===== config.mk =====
export PLATFORM = ihp-sg13g2
export DESIGN_NAME = spi_xfer_arbiter
export DESIGN_NICKNAME = d
export VERILOG_FILES = /design/src/rtl/spi_xfer_arbiter.sv
export SDC_FILE = /design/constraint.sdc
export NUM_CORES = 1
export LEC_CHECK = 0
export ABC_AREA = 1
export ABC_CLOCK_PERIOD_IN_PS = 1170
export BUFFER_PORTS_ARGS = -buffer_cell sg13g2_buf_4
export CORE_ASPECT_RATIO = 0.9
export CORE_MARGIN = 17
export CORE_UTILIZATION = 48
export CTS_BUF_LIST = sg13g2_buf_8
export DETAILED_ROUTE_END_ITERATION = 7
export PLACE_DENSITY = 0.79
export SLEW_MARGIN = 40
export SYNTH_ARGS = -nofsm -noshare
export SYNTH_HDL_FRONTEND = slang
export SYNTH_SLANG_ARGS = --single-unit

===== constraint.sdc =====
create_clock -name clk -period 1.17 [get_ports clk]
set_input_delay 0.234 -clock clk [delete_from_list [all_inputs] [get_ports clk]]
set_output_delay 0.234 -clock clk [all_outputs]
set_load 0.005 [all_outputs]

===== src/rtl/spi_xfer_arbiter.sv =====
// Round-robin arbiter that shares one spi_master between NREQ requesters.
// It holds one transfer in flight and ends it on spi_done or on a timeout.
module spi_xfer_arbiter #(
  parameter int NREQ    = 4,
  parameter int DW      = 12,
  parameter int TIMEOUT = 1023,
  parameter int GAP     = 2
) (
  input  logic                    clk,
  input  logic                    rst,
  input  logic [NREQ-1:0]         req,
  input  logic [NREQ*DW-1:0]      req_data,
  output logic [NREQ-1:0]         grant,
  output logic [NREQ-1:0]         cmpl,
  output logic                    timeout_err,
  output logic                    busy,
  output logic [$clog2(NREQ)-1:0] owner,
  output logic                    newd,
  output logic [DW-1:0]           din,
  input  logic                    spi_done
);

  localparam int OW = $clog2(NREQ);
  localparam int CW = $clog2(TIMEOUT + 1);
  localparam int GW = $clog2(GAP + 1);

  typedef enum logic [1:0] {
    ST_IDLE,
    ST_WAIT,
    ST_GAP
  } state_t;

  state_t          state_q, state_d;
  logic [NREQ-1:0] grant_q, grant_d;
  logic [NREQ-1:0] cmpl_q, cmpl_d;
  logic            timeout_err_q, timeout_err_d;
  logic            busy_q, busy_d;
  logic [OW-1:0]   owner_q, owner_d;
  logic [OW-1:0]   last_q, last_d;
  logic            newd_q, newd_d;
  logic [DW-1:0]   din_q, din_d;
  logic [CW-1:0]   cnt_q, cnt_d;
  logic [GW-1:0]   gcnt_q, gcnt_d;

  logic            sel_found;
  logic [OW-1:0]   sel_idx;

  // Scan starting just after the last winner so every requester gets a turn.
  always_comb begin
    sel_found = 1'b0;
    sel_idx   = '0;
    for (int k = 1; k <= NREQ; k++) begin
      if (!sel_found && req[(int'(last_q) + k) % NREQ]) begin
        sel_found = 1'b1;
        sel_idx   = OW'((int'(last_q) + k) % NREQ);
      end
    end
  end

  always_comb begin
    state_d       = state_q;
    grant_d       = '0;
    cmpl_d        = '0;
    timeout_err_d = 1'b0;
    newd_d        = 1'b0;
    busy_d        = busy_q;
    owner_d       = owner_q;
    last_d        = last_q;
    din_d         = din_q;
    cnt_d         = cnt_q;
    gcnt_d        = gcnt_q;
    case (state_q)
      ST_IDLE: begin
        busy_d = 1'b0;
        if (sel_found) begin
          grant_d[sel_idx] = 1'b1;
          newd_d           = 1'b1;
          din_d            = req_data[int'(sel_idx)*DW +: DW];
          owner_d          = sel_idx;
          last_d           = sel_idx;
          busy_d           = 1'b1;
          cnt_d            = CW'(1);
          state_d          = ST_WAIT;
        end
      end
      ST_WAIT: begin
        busy_d = 1'b1;
        // A completion seen on the final count still counts as success.
        if (spi_done) begin
          cmpl_d[owner_q] = 1'b1;
          cnt_d           = '0;
          gcnt_d          = GW'(1);
          state_d         = ST_GAP;
        end else if (cnt_q == CW'(TIMEOUT)) begin
          timeout_err_d = 1'b1;
          cnt_d         = '0;
          gcnt_d        = GW'(1);
          state_d       = ST_GAP;
        end else begin
          cnt_d = cnt_q + CW'(1);
        end
      end
      ST_GAP: begin
        if (gcnt_q == GW'(GAP)) begin
          busy_d  = 1'b0;
          gcnt_d  = '0;
          state_d = ST_IDLE;
        end else begin
          busy_d = 1'b1;
          gcnt_d = gcnt_q + GW'(1);
        end
      end
      default: begin
        busy_d  = 1'b0;
        state_d = ST_IDLE;
      end
    endcase
  end

  always_ff @(posedge clk or posedge rst) begin
    if (rst) begin
      state_q       <= ST_IDLE;
      grant_q       <= '0;
      cmpl_q        <= '0;
      timeout_err_q <= 1'b0;
      busy_q        <= 1'b0;
      owner_q       <= '0;
      last_q        <= OW'(NREQ - 1);
      newd_q        <= 1'b0;
      din_q         <= '0;
      cnt_q         <= '0;
      gcnt_q        <= '0;
    end else begin
      state_q       <= state_d;
      grant_q       <= grant_d;
      cmpl_q        <= cmpl_d;
      timeout_err_q <= timeout_err_d;
      busy_q        <= busy_d;
      owner_q       <= owner_d;
      last_q        <= last_d;
      newd_q        <= newd_d;
      din_q         <= din_d;
      cnt_q         <= cnt_d;
      gcnt_q        <= gcnt_d;
    end
  end

  assign grant       = grant_q;
  assign cmpl        = cmpl_q;
  assign timeout_err = timeout_err_q;
  assign busy        = busy_q;
  assign owner       = owner_q;
  assign newd        = newd_q;
  assign din         = din_q;

endmodule


==> impl_metrics.toml, run 1 <==
[status]
status = "complete, but fails checks"
violations = "negative setup slack"

[layout]
final_cell_area_um2 = 6684
nets = 511
n_antenna_cell = 0
drive_gt1_frac = 0.4338
synthToLayoutAreaGrowth_pct = 58.79

[global_routing]
grt_pass1_wl_mm = 15.96
grt_pass1_vias = 2474
grt_max_degree = 9
antenna_found_initial = 0
overflow = 0
metal3_usage = 0.1416
grt-busiest-layer = "Metal2"
gr-usage-metal2 = 0.2147
grtUsageTotal = 0.08713
gr-usage-metal4 = 0

[detailed_routing]
wirelength_mm = 10.61
drc = 0
drt_iter0_drc = 123
viasPerCell = 5.330
route.vias.total = 2457
drtPass1Iterations = 4
routedWlPerCell_um = 23.01
ant_nets = 0

[sta]
fin_ws_ns = -0.2622
grt_setup_unrepaired = "yes"
fmax_mhz = 698.2
finalHoldViolCount = 0
worstMarginPinSlew_ns = 0.2083
fin_crit_sh = 1.224
slew_viol_final = 0
min_period_ns = 1.432
fin_worst_skew_ns = 0.003794
relSlewSlack = 0.9169
fanout_violations = 0
setup_violations = 33

[worst_setup_path]
critPathRequiredTime_ns = 1.23
start_kind = "flop"
crit_chain = "buf_8 > inv_8 > nand2_2 > nand2_2 > nor2_2 > buf_2 > nor2_2 > nand2_2 > nand3_1 > buf_8 > buf_8 > nand2_2 > nor2b_1 > nor2_1 > nor2b_1 > nor2b_1"
endpoint_kind = "flop"
cp_max_fo = 5
crit_type = "reg -> reg"
slowest_delay_ns = 0.21
crit_family = "simple AND/OR/NAND/NOR gates"
crit_top_cell = "nand2_2"
cp_slowest_cell = "dfrbpq_2"
crit_buf_inv = 5
crit_arrival_ns = 1.49

[clock_tree]
insertion_delay_ns = 0.17
tritoncts = "built"
clock_path_buffers = 2
htree_levels = 3
clockRootBuffer = "buf_8"
cts_buffers = 9
clock_sinks = 41
clkTransAtPathRegs_ns = 0.03

[yosys]
avgSynthCellArea_um2 = 14.13
synth_area_leaders = "dfrbpq_1, nand3_1, nand2_1"
syn_area_um2 = 4209
synth.area.mux_share = 0
synth_flop_cell = "dfrbpq_1"
ys_ff_latch = 41
syn_inst = 298
synth_common_cells = "nand2_1, nand3_1, dfrbpq_1"
synth-compound-area-share = 0.06249
yosys.area_share.simple = 0.3897
synth_xor_area_frac = 0.006897
synth_top_area_cell = "dfrbpq_1"
synth_fp_nets = 353
synth_top_area_share = 0.4772
synth_warnings = 1
synth_comb_area_leader = "simple AND/OR/NAND/NOR gates"
yosysSeqAreaShare = 0.4772
synth.distinct_cells = 24

[die]
core-area_um2 = 8555
start_util = 0.4920
die_area_um2 = 16300
fp.dieW_um = 132.7
n_tap_cell = 0
fp.dieH_um = 122.8
num_io_pins = 80
std_cell_rows = 23

[placement]
gp_congestion = 0.5986
pre_cts_slack_ns = -0.2609
dp_hpwl_mm = 8.056
placed_cell_area_um2 = 5890
io_buffers = 79

[flow_run]
drv_cap = 0

[min_path]
hold_path_class = "in -> reg"
-- timing repair --
action | in CTS | in global routing
setup endpoints to repair | 34 | 36
pin swaps | 27 | 29
setup buffers | 12 | 11
gates resized for setup | 39 | 41
endpoints found under the hold margin | 0 | 0
hold buffers | 0 | 0
-- state kept, by name, summed over array words and instances (netlist names) --
signal       flops
busy             1
cmpl             4
cnt_q           10
din             12
gcnt_q           2
grant            4
last_q           2
newd             1
owner            2
state_q          2
timeout_err      1
-- cell usage in the layout, fill, tap and decap left out, drive strengths merged --
cell	instances
inv	33
dfrbpq	41
nand3	43
nor2	45
nand2	53
nor4	5
nor2b	27
nand4	3
nand3b	2
xnor2	1
xor2	1
buf	167
nand2b	8
a21oi	16
o21ai	9
a22oi	1
a21o	2
nor3	4
-- cell type report --
cell class / instances / area (um2)
Inverter: 26 / 163.3
Timing Repair Buffer: 158 / 2150
Multi-Input combinational cell: 220 / 2108
Clock inverter: 7 / 38.10
Fill cell: 349 / 1871
Clock buffer: 9 / 212.3
Sequential cell: 41 / 2012
-- through the flow --
| stage | hold WS [ns] | setup TNS, ns | util | instances |
|---|---|---|---|---|
| floorplan | 0.2658 | -0.1072 | - | 298 |
| global placement | 0.2748 | -2.968 | 0.6884 | 427 |
| detailed placement | 0.2806 | -4.114 | 0.6884 | 427 |
| CTS | 0.2054 | -4.527 | 0.7493 | 453 |
| global route | 0.2080 | -8.845 | 0.7813 | 461 |
| finish | 0.2163 | -5.106 | 0.7813 | 461 |
-- kinds of logic (layout without fill, tap and decap cells) --
kind of cell / after synthesis / count (layout)
buffers and inverters: 37 / 200
AO/OA/AOI/OAI: 28 / 28
flip-flops: 41 / 41
XOR/XNOR: 2 / 2
AND/OR/NAND/NOR: 190 / 190
-- layer usage --
layer	wire length, um	part of all wire
Metal5	24	0.0023
Metal4	186	0.018
Metal3	4727	0.45
Metal2	5669	0.53
-- final timing paths --
check | start | end | slack [ns] | depth (start not counted)
max in group asynchronous | rst | cnt_q[5] | 0.47 | 3
hold reg to reg | gcnt_q[1] | gcnt_q[1] | 0.29 | 2
hold / removal | spi_done | timeout_err | 0.22 | 2
min in group asynchronous | rst | newd | 0.43 | 2
setup reg to reg | last_q[0] | din[6] | -0.26 | 16
setup / recovery | last_q[0] | din[6] | -0.26 | 16
Power of run 1 is not shown: default switching activity piles up to over one toggle a cycle in this logic, so the estimate is an artifact.
==> run 2: changes to the inputs <==
- PLACE_DENSITY: 0.79 -> not set
- PLACE_DENSITY_LB_ADDON: not set -> 0.1
==> run 2 against run 1 <==
Setup slack got worse by 0.024 ns. The run still ends with negative setup slack unresolved. Sequential share of layout area increased by 0.36 points. Critical path depth is the same. Flip-flop and latch count stayed put. Utilization fell by 0.85 points. Clock skew rose by 0.0013 ns. Largest cell class is now multi-input combinational cells. Maximum frequency decreased by 1.6%. Highest routed layer is now Metal4. Count of clock-buffer cells in the layout stayed put.
==> impl_metrics.toml, run 2 (synthesized netlist as in run 1, its figures left out) <==
[layout]
nets = 508
mostFrequentLayoutCell = "buf_4"
n_antenna_cell = 0
nFillCells = 386
synthToLayoutAreaGrowth_pct = 57.07
drive_gt1_frac = 0.4083
mostFrequentLayoutCells = "buf_4, nand3_1, buf_1, dfrbpq_1, inv_1"
largest_reg_flops = 12
fin_cells = 458

[detailed_routing]
drtPass1Iterations = 4
wl_metal2_mm = 6.358
wirelength_mm = 10.87
drt_iter0_drc = 159
ant_nets = 0
wl_metal3_mm = 4.183
viasPerCell = 5.463
route.vias.total = 2502
dr.max_layer_used = "Metal4"
drc = 0
routedWlPerCell_um = 23.73
wl_metal4_um = 325

[status]
status = "complete, but fails checks"
violations = "negative setup slack"

[placement]
io_buffers = 79
dp_cells = 423
gp_congestion = 0.5625
dp_hpwl_mm = 8.081
pre_cts_slack_ns = -0.3478

[sta]
whs_ns = 0.2108
fin_crit_sh = 1.244
finalHoldViolCount = 0
fanout_violations = 0
worstMarginPinSlew_ns = 0.2146
fin_worst_skew_ns = 0.005120
setup_violations = 35
fin_ws_ns = -0.2859
slew_viol_final = 0
fmax_mhz = 686.9
grt_setup_unrepaired = "yes"
fin_tns_setup_ns = -6.014
relSlewSlack = 0.9144
min_period_ns = 1.456

[die]
fp.dieW_um = 132.7
start_util = 0.4920
std_cell_rows = 23
die_area_um2 = 16300
core-area_um2 = 8555
fp.dieH_um = 122.8
n_tap_cell = 0
num_io_pins = 80

[global_routing]
grt_pass1_vias = 2544
grt_max_degree = 9
grt_pass1_wl_mm = 16.63
overflow = 0
antenna_found_initial = 0
grtUsageTotal = 0.09083

[worst_setup_path]
start_kind = "flop"
endpoint_kind = "flop"
cp_max_fo = 8
crit_arrival_ns = 1.50
critPathRequiredTime_ns = 1.22
timing.rr.start = "last_q[0]"
r2r-end = "din[7]"
ff2ff_setup_slack_ns = -0.29
crit_type = "reg -> reg"
ff2ff_path_depth = 16

[min_path]
hold_depth = 2
hold_path_class = "in -> reg"
hold_path_end = "timeout_err"
worstHoldStart = "spi_done"

[clock_tree]
clockRootBuffer = "buf_8"
tritoncts = "built"
clock_path_buffers = 2
clock_sinks = 41
clkTransAtPathRegs_ns = 0.03
insertion_delay_ns = 0.17
cts_buffers = 9
hold_buffers = 0
htree_levels = 3

[flow_run]
drv_cap = 0
run 2: how the worst max path moves through the flow:
stage	start	end	slack, ns	cells after the start
global placement	req[0]	din[11]	-0.29	13
detailed placement	req[0]	din[11]	-0.35	13
CTS	last_q[0]	din[11]	-0.22	13
global route	last_q[0]	din[1]	-0.38	18
floorplan	last_q[0]	din[11]	-0.02	14
finish	last_q[0]	din[7]	-0.29	16
run 2: stage by stage:
| stage | area [um2] | util |
|---|---|---|
| 4_1_cts | 6385 | 0.7463 |
| 2_1_floorplan | 4240 | - |
| 5_1_grt | 6612 | 0.7729 |
| 6_report | 6612 | 0.7729 |
| 3_5_place_dp | 5826 | 0.6810 |
| 3_3_place_gp | 5826 | 0.6810 |
run 2: repair_timing:
item / CTS / global route
pin swaps: 28 / 21
gates resized for setup: 42 / 31
setup buffers: 17 / 13
setup endpoints to repair: 36 / 37
run 2: worst max-delay path: stages (launching register included):
cell,delay [ns]
dfrbpq_2,0.19
buf_8,0.09
inv_8,0.03
nand2_2,0.03
nand2_2,0.06
nor2_2,0.12
nand2_1,0.10
nand2_2,0.04
nand2_2,0.06
nand2_2,0.04
nand2_2,0.11
buf_8,0.11
nor2_2,0.07
buf_8,0.10
a21oi_1,0.06
nor2b_1,0.08
nor2_1,0.06
run 2: routing by layer:
layer,track usage,up-vias
Metal4,0.001127,0
Metal5,0,-
Metal3,0.1267,65
Metal2,0.2499,1118
Metal1,-,1319
run 2: final cells by class:
class,instances,area [um2],share of cell area
Multi-Input combinational cell,220,2103,0.3181
Clock buffer,9,212.3,0.03211
Timing Repair Buffer,155,2072,0.3134
Sequential cell,41,2014,0.3046
Clock inverter,7,38.10,0.005763
Inverter,26,172.4,0.02607
Power of run 2 is left out for the same reason.
